[src/rtl/snake_move_ctrl_pkg.sv]
// Shared definitions for the snake board sequencer: grid geometry, cell codes,
// directions and FSM state encoding.
package snake_move_ctrl_pkg;

    localparam int GRID_W     = 14;
    localparam int GRID_H     = 14;
    localparam int ADDR_WIDTH = 8;
    localparam int DATA_WIDTH = 2;
    localparam int NUM_CELLS  = GRID_W * GRID_H;
    localparam int INIT_LEN   = 3;

    typedef logic [ADDR_WIDTH-1:0] addr_t;
    typedef logic [3:0]            coord_t;

    typedef enum logic [DATA_WIDTH-1:0] {
        CELL_EMPTY = 2'd0,
        CELL_BODY  = 2'd1,
        CELL_FOOD  = 2'd2,
        CELL_RSVD  = 2'd3
    } cell_t;

    typedef enum logic [1:0] {
        DIR_UP    = 2'd0,
        DIR_RIGHT = 2'd1,
        DIR_DOWN  = 2'd2,
        DIR_LEFT  = 2'd3
    } dir_t;

    typedef enum logic [3:0] {
        ST_IDLE, ST_CLEAR, ST_INIT, ST_FOOD_RD, ST_FOOD_CHK,
        ST_READY, ST_MOVE_RD, ST_MOVE_CHK, ST_TAIL, ST_DEAD
    } state_t;

    localparam addr_t  LAST_CELL = addr_t'(NUM_CELLS - 1);
    localparam addr_t  ROW_STEP  = addr_t'(GRID_W);
    localparam coord_t LAST_ROW  = coord_t'(GRID_H - 1);
    localparam coord_t LAST_COL  = coord_t'(GRID_W - 1);

    // Initial snake occupies row 7, cols 5..7, tail first.
    localparam addr_t  INIT_TAIL = addr_t'(103);
    localparam addr_t  INIT_HEAD = addr_t'(105);
    localparam coord_t INIT_ROW  = 4'd7;
    localparam coord_t INIT_COL  = 4'd7;

    function automatic addr_t cell_inc(input addr_t a);
        return (a == LAST_CELL) ? '0 : a + 1'b1;
    endfunction

endpackage

[src/rtl/snake_move_ctrl_if.sv]
// Board memory port 0: the sequencer is master, the board RAM is slave.
interface snake_move_ctrl_if;
    import snake_move_ctrl_pkg::*;

    addr_t                 o_mem_addr;
    logic [DATA_WIDTH-1:0] o_mem_wdata;
    logic                  o_mem_we;
    logic [DATA_WIDTH-1:0] i_mem_rdata;

    modport master (output o_mem_addr, o_mem_wdata, o_mem_we, input i_mem_rdata);
    modport slave  (input o_mem_addr, o_mem_wdata, o_mem_we, output i_mem_rdata);
endinterface

[src/rtl/snake_move_ctrl_body_fifo.sv]
// Ring buffer of snake body cell addresses; the oldest entry is the tail.
module snake_body_fifo
    import snake_move_ctrl_pkg::*;
(
    input  logic  i_clk,
    input  logic  i_rst_n,
    input  logic  i_clr,
    input  logic  i_push,
    input  logic  i_pop,
    input  addr_t i_din,
    output addr_t o_dout,
    output addr_t o_count
);

    addr_t r_buf [NUM_CELLS];
    addr_t r_wr_ptr;
    addr_t r_rd_ptr;
    addr_t r_count;

    always_ff @(posedge i_clk or negedge i_rst_n) begin
        if (!i_rst_n) begin
            r_wr_ptr <= '0;
            r_rd_ptr <= '0;
            r_count  <= '0;
        end else if (i_clr) begin
            r_wr_ptr <= '0;
            r_rd_ptr <= '0;
            r_count  <= '0;
        end else begin
            if (i_push) r_wr_ptr <= cell_inc(r_wr_ptr);
            if (i_pop)  r_rd_ptr <= cell_inc(r_rd_ptr);
            case ({i_push, i_pop})
                2'b10:   r_count <= r_count + 1'b1;
                2'b01:   r_count <= r_count - 1'b1;
                default: r_count <= r_count;
            endcase
        end
    end

    always_ff @(posedge i_clk) begin
        if (i_push) r_buf[r_wr_ptr] <= i_din;
    end

    assign o_dout  = r_buf[r_rd_ptr];
    assign o_count = r_count;

endmodule

[src/rtl/snake_move_ctrl.sv]
// Owns board port 0: clears the board, places the snake and food, and executes
// one-step moves with collision and food detection.
module snake_move_ctrl
    import snake_move_ctrl_pkg::*;
(
    input  logic               i_clk,
    input  logic               i_rst_n,
    input  logic               i_start,
    input  logic               i_tick,
    input  logic [1:0]         i_dir,
    input  addr_t              i_food_addr,
    snake_move_ctrl_if.master  mem_if,
    output logic               o_busy,
    output logic               o_done,
    output logic               o_ate,
    output logic               o_dead,
    output addr_t              o_len,
    output addr_t              o_head_addr
);

    state_t r_state;
    dir_t   r_dir;
    addr_t  r_cnt, r_probe, r_head, r_next_addr, r_len;
    coord_t r_row, r_col, r_next_row, r_next_col;

    dir_t   w_dir;
    addr_t  w_next_addr, w_seed, w_fifo_din, w_fifo_dout, w_fifo_count;
    coord_t w_next_row, w_next_col;
    logic   w_off_grid, w_full, w_idle, w_blocked, w_food;

    assign w_idle    = (r_state == ST_IDLE) || (r_state == ST_READY) || (r_state == ST_DEAD);
    assign w_dir     = ((i_dir ^ r_dir) == 2'd2) ? r_dir : dir_t'(i_dir);
    assign w_seed    = (i_food_addr > LAST_CELL) ? '0 : i_food_addr;
    assign w_full    = (w_fifo_count == addr_t'(NUM_CELLS));
    assign w_blocked = (mem_if.i_mem_rdata == CELL_BODY) || (mem_if.i_mem_rdata == CELL_RSVD);
    assign w_food    = (mem_if.i_mem_rdata == CELL_FOOD);
    assign w_fifo_din = (r_state == ST_INIT) ? (INIT_TAIL + r_cnt) : r_next_addr;

    snake_body_fifo u_body (
        .i_clk   (i_clk),
        .i_rst_n (i_rst_n),
        .i_clr   (w_idle && i_start),
        .i_push  ((r_state == ST_INIT) || ((r_state == ST_MOVE_CHK) && !w_blocked)),
        .i_pop   (r_state == ST_TAIL),
        .i_din   (w_fifo_din),
        .o_dout  (w_fifo_dout),
        .o_count (w_fifo_count)
    );

    // Row/col are tracked alongside the head so edge detection needs no divide.
    always_comb begin
        w_next_row  = r_row;
        w_next_col  = r_col;
        w_next_addr = r_head;
        w_off_grid  = 1'b0;
        case (w_dir)
            DIR_UP:    if (r_row == '0) w_off_grid = 1'b1;
                       else begin w_next_row = r_row - 1'b1; w_next_addr = r_head - ROW_STEP; end
            DIR_DOWN:  if (r_row == LAST_ROW) w_off_grid = 1'b1;
                       else begin w_next_row = r_row + 1'b1; w_next_addr = r_head + ROW_STEP; end
            DIR_RIGHT: if (r_col == LAST_COL) w_off_grid = 1'b1;
                       else begin w_next_col = r_col + 1'b1; w_next_addr = r_head + 1'b1; end
            DIR_LEFT:  if (r_col == '0) w_off_grid = 1'b1;
                       else begin w_next_col = r_col - 1'b1; w_next_addr = r_head - 1'b1; end
            default: ;
        endcase
    end

    // Port 0 is decoded from state because the head write depends on the read
    // data returned in the same MOVE_CHK / FOOD_CHK cycle.
    always_comb begin
        mem_if.o_mem_addr  = '0;
        mem_if.o_mem_wdata = CELL_EMPTY;
        mem_if.o_mem_we    = 1'b0;
        o_done             = 1'b0;
        o_ate              = 1'b0;
        case (r_state)
            ST_CLEAR: begin
                mem_if.o_mem_addr = r_cnt;
                mem_if.o_mem_we   = 1'b1;
            end
            ST_INIT: begin
                mem_if.o_mem_addr  = w_fifo_din;
                mem_if.o_mem_wdata = CELL_BODY;
                mem_if.o_mem_we    = 1'b1;
            end
            ST_FOOD_RD: begin
                mem_if.o_mem_addr = r_probe;
                o_done            = w_full;
            end
            ST_FOOD_CHK: begin
                mem_if.o_mem_addr  = r_probe;
                mem_if.o_mem_wdata = CELL_FOOD;
                mem_if.o_mem_we    = (mem_if.i_mem_rdata == CELL_EMPTY);
                o_done             = (mem_if.i_mem_rdata == CELL_EMPTY);
            end
            ST_MOVE_RD: mem_if.o_mem_addr = r_next_addr;
            ST_MOVE_CHK: begin
                mem_if.o_mem_addr  = r_next_addr;
                mem_if.o_mem_wdata = CELL_BODY;
                mem_if.o_mem_we    = !w_blocked;
                o_ate              = w_food;
            end
            ST_TAIL: begin
                mem_if.o_mem_addr = w_fifo_dout;
                mem_if.o_mem_we   = 1'b1;
                o_done            = 1'b1;
            end
            default: ;
        endcase
    end

    always_ff @(posedge i_clk or negedge i_rst_n) begin
        if (!i_rst_n) begin
            r_state     <= ST_IDLE;
            r_dir       <= DIR_RIGHT;
            r_cnt       <= '0;
            r_probe     <= '0;
            r_head      <= '0;
            r_next_addr <= '0;
            r_len       <= '0;
            r_row       <= '0;
            r_col       <= '0;
            r_next_row  <= '0;
            r_next_col  <= '0;
        end else begin
            case (r_state)
                ST_IDLE, ST_READY, ST_DEAD: begin
                    if (i_start) begin
                        r_state <= ST_CLEAR;
                        r_cnt   <= '0;
                        r_len   <= '0;
                    end else if ((r_state == ST_READY) && i_tick) begin
                        r_dir <= w_dir;
                        if (w_off_grid) begin
                            r_state <= ST_DEAD;
                        end else begin
                            r_state     <= ST_MOVE_RD;
                            r_next_addr <= w_next_addr;
                            r_next_row  <= w_next_row;
                            r_next_col  <= w_next_col;
                        end
                    end
                end
                ST_CLEAR: begin
                    if (r_cnt == LAST_CELL) begin
                        r_cnt   <= '0;
                        r_state <= ST_INIT;
                    end else begin
                        r_cnt <= r_cnt + 1'b1;
                    end
                end
                ST_INIT: begin
                    if (r_cnt == addr_t'(INIT_LEN - 1)) begin
                        r_state <= ST_FOOD_RD;
                        r_head  <= INIT_HEAD;
                        r_row   <= INIT_ROW;
                        r_col   <= INIT_COL;
                        r_dir   <= DIR_RIGHT;
                        r_len   <= addr_t'(INIT_LEN);
                        r_probe <= w_seed;
                    end else begin
                        r_cnt <= r_cnt + 1'b1;
                    end
                end
                ST_FOOD_RD: r_state <= w_full ? ST_READY : ST_FOOD_CHK;
                ST_FOOD_CHK: begin
                    if (mem_if.i_mem_rdata == CELL_EMPTY) begin
                        r_state <= ST_READY;
                    end else begin
                        r_probe <= cell_inc(r_probe);
                        r_state <= ST_FOOD_RD;
                    end
                end
                ST_MOVE_RD: r_state <= ST_MOVE_CHK;
                ST_MOVE_CHK: begin
                    if (w_blocked) begin
                        r_state <= ST_DEAD;
                    end else begin
                        r_head <= r_next_addr;
                        r_row  <= r_next_row;
                        r_col  <= r_next_col;
                        if (w_food) begin
                            r_len   <= r_len + 1'b1;
                            r_probe <= w_seed;
                            r_state <= ST_FOOD_RD;
                        end else begin
                            r_state <= ST_TAIL;
                        end
                    end
                end
                ST_TAIL: r_state <= ST_READY;
                default: r_state <= ST_IDLE;
            endcase
        end
    end

    assign o_busy      = !w_idle;
    assign o_dead      = (r_state == ST_DEAD);
    assign o_len       = r_len;
    assign o_head_addr = r_head;

endmodule

[src/flat_wrapper.sv]
// flat-port wrapper written by rule: the top's interface ports become plain ports
module snake_move_ctrl_flat import snake_move_ctrl_pkg::*;
  (i_clk, i_rst_n, i_start, i_tick, i_dir, i_food_addr, o_busy, o_done, o_ate, o_dead, o_len, o_head_addr, mem_if_o_mem_addr, mem_if_o_mem_wdata, mem_if_o_mem_we, mem_if_i_mem_rdata);
  snake_move_ctrl_if mem_if_i ();
  input  logic i_clk;
  input  logic i_rst_n;
  input  logic i_start;
  input  logic i_tick;
  input  logic [1:0] i_dir;
  input  addr_t i_food_addr;
  output logic o_busy;
  output logic o_done;
  output logic o_ate;
  output logic o_dead;
  output addr_t o_len;
  output addr_t o_head_addr;
  output wire logic [$bits(mem_if_i.o_mem_addr)-1:0] mem_if_o_mem_addr;
  output wire logic [$bits(mem_if_i.o_mem_wdata)-1:0] mem_if_o_mem_wdata;
  output wire logic [$bits(mem_if_i.o_mem_we)-1:0] mem_if_o_mem_we;
  input wire logic [$bits(mem_if_i.i_mem_rdata)-1:0] mem_if_i_mem_rdata;
  assign mem_if_o_mem_addr = mem_if_i.o_mem_addr;
  assign mem_if_o_mem_wdata = mem_if_i.o_mem_wdata;
  assign mem_if_o_mem_we = mem_if_i.o_mem_we;
  assign mem_if_i.i_mem_rdata = mem_if_i_mem_rdata;
  snake_move_ctrl u_core (.i_clk(i_clk), .i_rst_n(i_rst_n), .i_start(i_start), .i_tick(i_tick), .i_dir(i_dir), .i_food_addr(i_food_addr), .mem_if(mem_if_i), .o_busy(o_busy), .o_done(o_done), .o_ate(o_ate), .o_dead(o_dead), .o_len(o_len), .o_head_addr(o_head_addr));
endmodule
[config.mk]
export PLATFORM = asap7
export DESIGN_NAME = snake_move_ctrl_flat
export DESIGN_NICKNAME = d
export VERILOG_FILES = /design/src/rtl/snake_move_ctrl_pkg.sv /design/src/rtl/snake_move_ctrl_if.sv /design/src/rtl/snake_move_ctrl_body_fifo.sv /design/src/rtl/snake_move_ctrl.sv /design/src/flat_wrapper.sv
export SDC_FILE = /design/constraint.sdc
export NUM_CORES = 2
export LEC_CHECK = 0
export BUFFER_PORTS_ARGS = -buffer_cell BUFx2_ASAP7_75t_R
export CORE_ASPECT_RATIO = 1.25
export CORE_MARGIN = 1
export CORE_UTILIZATION = 60
export CORNER = BC
export DETAILED_ROUTE_END_ITERATION = 8
export GPL_TIMING_DRIVEN = 0
export PLACE_DENSITY = 0.78
export SYNTH_ARGS = -nofsm -noshare
export SYNTH_HDL_FRONTEND = slang
export SYNTH_SLANG_ARGS = --single-unit
[constraint.sdc]
# times in ps, capacitances in fF
create_clock -name i_clk -period 367 [get_ports i_clk]
set_input_delay 18.35 -clock i_clk [delete_from_list [all_inputs] [get_ports i_clk]]
set_output_delay 18.35 -clock i_clk [all_outputs]
set_load 3 [all_outputs]
==> flow_metrics.env <==
export IMPL_max_slew_headroom_at_the_worst_pin_pct=59.9
export IMPL_dr_wl_m3_um=23200
export IMPL_clk_root_buffer_cell="BUFx16f_ASAP7_75t_R"
export IMPL_cts_tree="done"
export IMPL_worst_path_clk_slew_ps=21
export IMPL_maximum_resistive_drop_on_vdd_mv=8.31
export IMPL_effective_utilization_at_floorplan_pct=60.3
export IMPL_worst_r2r_path_depth=10
export IMPL_place_port_buffers=46
export IMPL_htree_levels=3
export IMPL_leakage_uw=0.969
export IMPL_hp_start="mem_if_i_mem_rdata[1]"
export IMPL_die_area_um2=2150
export IMPL_finish_cell_count_without_fillers=10269
export IMPL_launching_element_type_of_the_critical_path="flip-flop"
export IMPL_worstMarginPinSlew_ps=128
export IMPL_pin_count=47
export IMPL_violated_checks="negative setup slack"
export IMPL_ys_ff_latch=1654
export IMPL_cp_common_cell="BUFx2_ASAP7_75t_R"
export IMPL_number_of_maximum_capacitance_constraint_violations=0
export IMPL_drc=0
export IMPL_via_count=106609
export IMPL_final_hold_viol_count=0
export IMPL_wl_per_cell_um=5.54
export IMPL_layout_nets=9764
export IMPL_synth_cell_area_um2=1180
export IMPL_drv_slew=0
export IMPL_grt_pass1_wl_um=71300
export IMPL_drt_wl_total_um=56900
export IMPL_sequential_share_of_the_synthesized_area_pct=41.5
export IMPL_detail_route_vias_per_cell=10.4
export IMPL_wire_length_on_m2_um=12100
export IMPL_postSynthCellCount=9371
export IMPL_die_x_um=41.7
export IMPL_placer_s_final_routability_congestion_estimate=0.854
export IMPL_min_delay_path_class="input pin to flip-flop"
export IMPL_first_global_vias=84304
export IMPL_period_share_pct=130
export IMPL_cp_required_ps=349
export IMPL_dr_wl_m4_um=12300
export IMPL_area_delta_synth_final_pct=8.22
export IMPL_std_cell_rows=183
export IMPL_dominantRegCellSynth="DFFHQNx1_ASAP7_75t_R"
export IMPL_setup_tns_final_ps=-2171
export IMPL_combined_global_route_utilization_of_all_metal_layers_pct=30.1
export IMPL_numPlacedInstances=9962
export IMPL_setup_violations_final=262
export IMPL_worst_r2r_endpoint="u_core.u_body.r_buf[45][7]"
export IMPL_hpwlAfterDp_um=39000
export IMPL_average_instance_area_after_synthesis_um2=0.126
export IMPL_rsz0062_at_grt="yes"
export IMPL_reg2reg_slack_ps=-21
export IMPL_layout_drive_gt1_share_pct=36.6
export IMPL_fin_worst_skew_ps=14.9
export IMPL_total_buffers_and_inverters_traversed_by_the_critical_path=4
export IMPL_synth_lib_cells_used_distinct=50
export IMPL_floorplan_core_area_um2=1960
export IMPL_firstDrtPassIters=6
export IMPL_timing_hold_worst_path_depth=8
export IMPL_cp_slowest_stage_delay_ps=57
export IMPL_cp_max_fo=10
export IMPL_die_h_um=51.6
export IMPL_detail_route_antenna_nets=0
export IMPL_inserted_clock_buffers=79
export IMPL_globalRoute_totalOverflow=0
export IMPL_critical_path_class="flip-flop to output port"
export IMPL_power_per_cell_area_nw_per_um2=19700
export IMPL_cp_arrival_ps=460
export IMPL_critical_path_endpoint_type="output port"
export IMPL_yosysWarningCount=1
export IMPL_pin_count_of_the_biggest_net_entering_global_routing=40
export IMPL_clockBufferDepth=3
export IMPL_post_route_min_period_ps=479
export IMPL_clk_latency_ps=89
export IMPL_critPathTopFamily="buffers and inverters"
export IMPL_diodes=0
export IMPL_synthArstFlopShare_pct=5.20
export IMPL_crit_reg2reg_launch="u_core.r_state[1]"
export IMPL_post_route_worst_setup_slack_ps=-112
export IMPL_critical_path_cell_chain="BUFx2 > BUFx2 > BUFx2 > OA21x2 > AO21x1 > AO221x1 > AO32x1 > OA31x2 > BUFx2"
export IMPL_hold_critical_path_endpoint="u_core.o_len[6]"
export IMPL_run_status="finished with violations"
export IMPL_drt_initial_drc_count=3711
export IMPL_clock_sinks=1654
export IMPL_slowest_stage="BUFx2_ASAP7_75t_R"
export IMPL_fmax_mhz=2090
==> worst register-to-register path: cells and delay by family (launching register included) <==
family | cells | stage delay, ps
buffers and inverters | 4 | 161
AOI/OAI and AO/OA | 2 | 41
and+or+nand+nor | 4 | 121
DFF | 1 | 48
==> where the power goes <==
part / switching (µW) / internal, µW / total, µW / leakage (µW)
Clock: 2600 / 3400 / 6000 / 0.0439
Sequential: 202 / 7120 / 7320 / 0.231
Combinational: 7580 / 4280 / 11900 / 0.694
==> cell usage in the layout, fill, tap and decap left out, types with 36 or more instances in the layout <==
cell type and instances:
AND3x1_ASAP7_75t_R 374, TIEHIx1_ASAP7_75t_R 86, OAI21x1_ASAP7_75t_R 59, BUFx2_ASAP7_75t_R 639, DFFASRHQNx1_ASAP7_75t_R 86, AO21x1_ASAP7_75t_R 983, OR4x1_ASAP7_75t_R 61, NAND2x1_ASAP7_75t_R 1739
INVx1_ASAP7_75t_R 754, OR3x1_ASAP7_75t_R 171, DFFHQNx1_ASAP7_75t_R 1568, BUFx4f_ASAP7_75t_R 87, BUFx3_ASAP7_75t_R 245, OA211x2_ASAP7_75t_R 634, BUFx6f_ASAP7_75t_R 66, NAND2x2_ASAP7_75t_R 36
NOR2x1_ASAP7_75t_R 121, BUFx24_ASAP7_75t_R 75, OA21x2_ASAP7_75t_R 1424, BUFx12f_ASAP7_75t_R 57, AND2x2_ASAP7_75t_R 157, AOI21x1_ASAP7_75t_R 39
==> flip-flops by register name, summed over array words and instances (netlist names) <==
| signal | count |
|---|---|
| u_core.o_head_addr | 8 |
| u_core.o_len | 8 |
| u_core.r_cnt | 8 |
| u_core.r_col | 4 |
| u_core.r_dir | 2 |
| u_core.r_next_addr | 8 |
| u_core.r_next_col | 4 |
| u_core.r_next_row | 4 |
| u_core.r_probe | 8 |
| u_core.r_row | 4 |
| u_core.r_state | 4 |
| u_core.u_body.o_count | 8 |
| u_core.u_body.r_buf | 1568 |
| u_core.u_body.r_rd_ptr | 8 |
| u_core.u_body.r_wr_ptr | 8 |
==> metrics by stage <==
step | cell area, µm² | setup slack [ps] | hold WS [ps] | util [%] | total power (µW)
6_report | 1280 | -112 | 11.1 | 65.2 | 25200
5_1_grt | 1280 | -104 | 7.91 | 65.2 | 24700
4_1_cts | 1260 | -108 | 0.100 | 64.2 | 23700
3_5_place_dp | 1200 | -57.7 | 22.7 | 61.3 | 17800
3_3_place_gp | 1200 | -59.0 | 34.9 | 61.3 | 17800
2_1_floorplan | 1180 | 28.4 | -7.44 | - | 14400
==> Yosys cell counts, types with 7 or more instances <==
master	instances	area (µm²)
AO21x1_ASAP7_75t_R	987	86.3
OR3x1_ASAP7_75t_R	172	15.0
NAND2x1_ASAP7_75t_R	1745	153
OR4x1_ASAP7_75t_R	61	6.23
INVx1_ASAP7_75t_R	756	33.1
OAI21x1_ASAP7_75t_R	59	6.88
AND2x2_ASAP7_75t_R	159	13.9
XNOR2x2_ASAP7_75t_R	21	3.37
BUFx4f_ASAP7_75t_R	10	1.17
NAND2x2_ASAP7_75t_R	30	4.37
BUFx3_ASAP7_75t_R	121	10.6
AND4x1_ASAP7_75t_R	29	2.96
OA21x2_ASAP7_75t_R	1424	145
OR5x1_ASAP7_75t_R	31	3.62
BUFx6f_ASAP7_75t_R	15	2.19
AOI21x1_ASAP7_75t_R	39	4.55
OAI22x1_ASAP7_75t_R	7	1.02
INVx2_ASAP7_75t_R	7	0.408
DFFASRHQNx1_ASAP7_75t_R	86	32.6
DFFHQNx1_ASAP7_75t_R	1568	457
AO221x1_ASAP7_75t_R	30	4.37
OA33x2_ASAP7_75t_R	20	2.92
OA211x2_ASAP7_75t_R	634	73.9
OA22x2_ASAP7_75t_R	9	1.31
NOR2x1_ASAP7_75t_R	121	10.6
AO32x1_ASAP7_75t_R	33	3.85
AO33x2_ASAP7_75t_R	7	1.02
AND3x1_ASAP7_75t_R	377	33.0
OR2x2_ASAP7_75t_R	22	1.92
BUFx2_ASAP7_75t_R	717	52.3
AOI22x1_ASAP7_75t_R	26	3.79
==> cell families after synthesis <==
logic type	Yosys count	share of synthesized area (%)
xor+xnor	27	0.367
compound gates	3297	28.7
fa+ha+maj	2	0.0284
flops	1654	41.5
simple gates	2763	20.9
other cells	1	0.00371
buf+inv	1627	8.47
==> repair_timing <==
item	in CTS	in global routing
hold buffers	69	0
setup buffers	5	80
resized for setup	298	268
gates cloned	0	8
pin swaps	10	45
endpoints found under the setup margin	119	164
endpoints found under the hold margin	140	0
==> worst max path at each step <==
stage                                          from                        to  slack, ps  cells past startpoint
after floorplan                   u_core.r_state[1]  u_core.u_body.o_count[4]         28                     13
after global placement    u_core.u_body.r_rd_ptr[2]      mem_if_o_mem_addr[6]        -59                     11
after detailed placement  u_core.u_body.r_rd_ptr[2]      mem_if_o_mem_addr[6]        -58                     11
after CTS                 u_core.u_body.r_rd_ptr[0]      mem_if_o_mem_addr[2]       -108                     11
after global routing      u_core.u_body.r_rd_ptr[0]      mem_if_o_mem_addr[5]       -104                     14
final                     u_core.u_body.r_rd_ptr[3]      mem_if_o_mem_addr[0]       -112                      9
==> layout make-up <==
| type | count | area (µm²) |
|---|---|---|
| fill | 10159 | 681 |
| multi-input combinational | 6089 | 591 |
| sequential | 1654 | 490 |
| buffer | 864 | 83.2 |
| clock buffer | 127 | 41.8 |
| inverter | 763 | 33.5 |
| timing repair buffer | 210 | 18.3 |
| tap | 458 | 13.4 |
| tie | 86 | 3.76 |
| clock inverter | 18 | 2.30 |
==> routing by layer <==
layer | vias to the layer above | track usage, % | share of wire (%)
M1 | 32274 | - | -
M2 | 54820 | 49.3 | 21
M3 | 14462 | 54.1 | 41
M4 | 4158 | 22.4 | 22
M5 | 749 | 24.0 | 14
M6 | 146 | 0.826 | 1.8
M7 | - | 1.48 | 0.93
(Power assumes the default switching activity.)
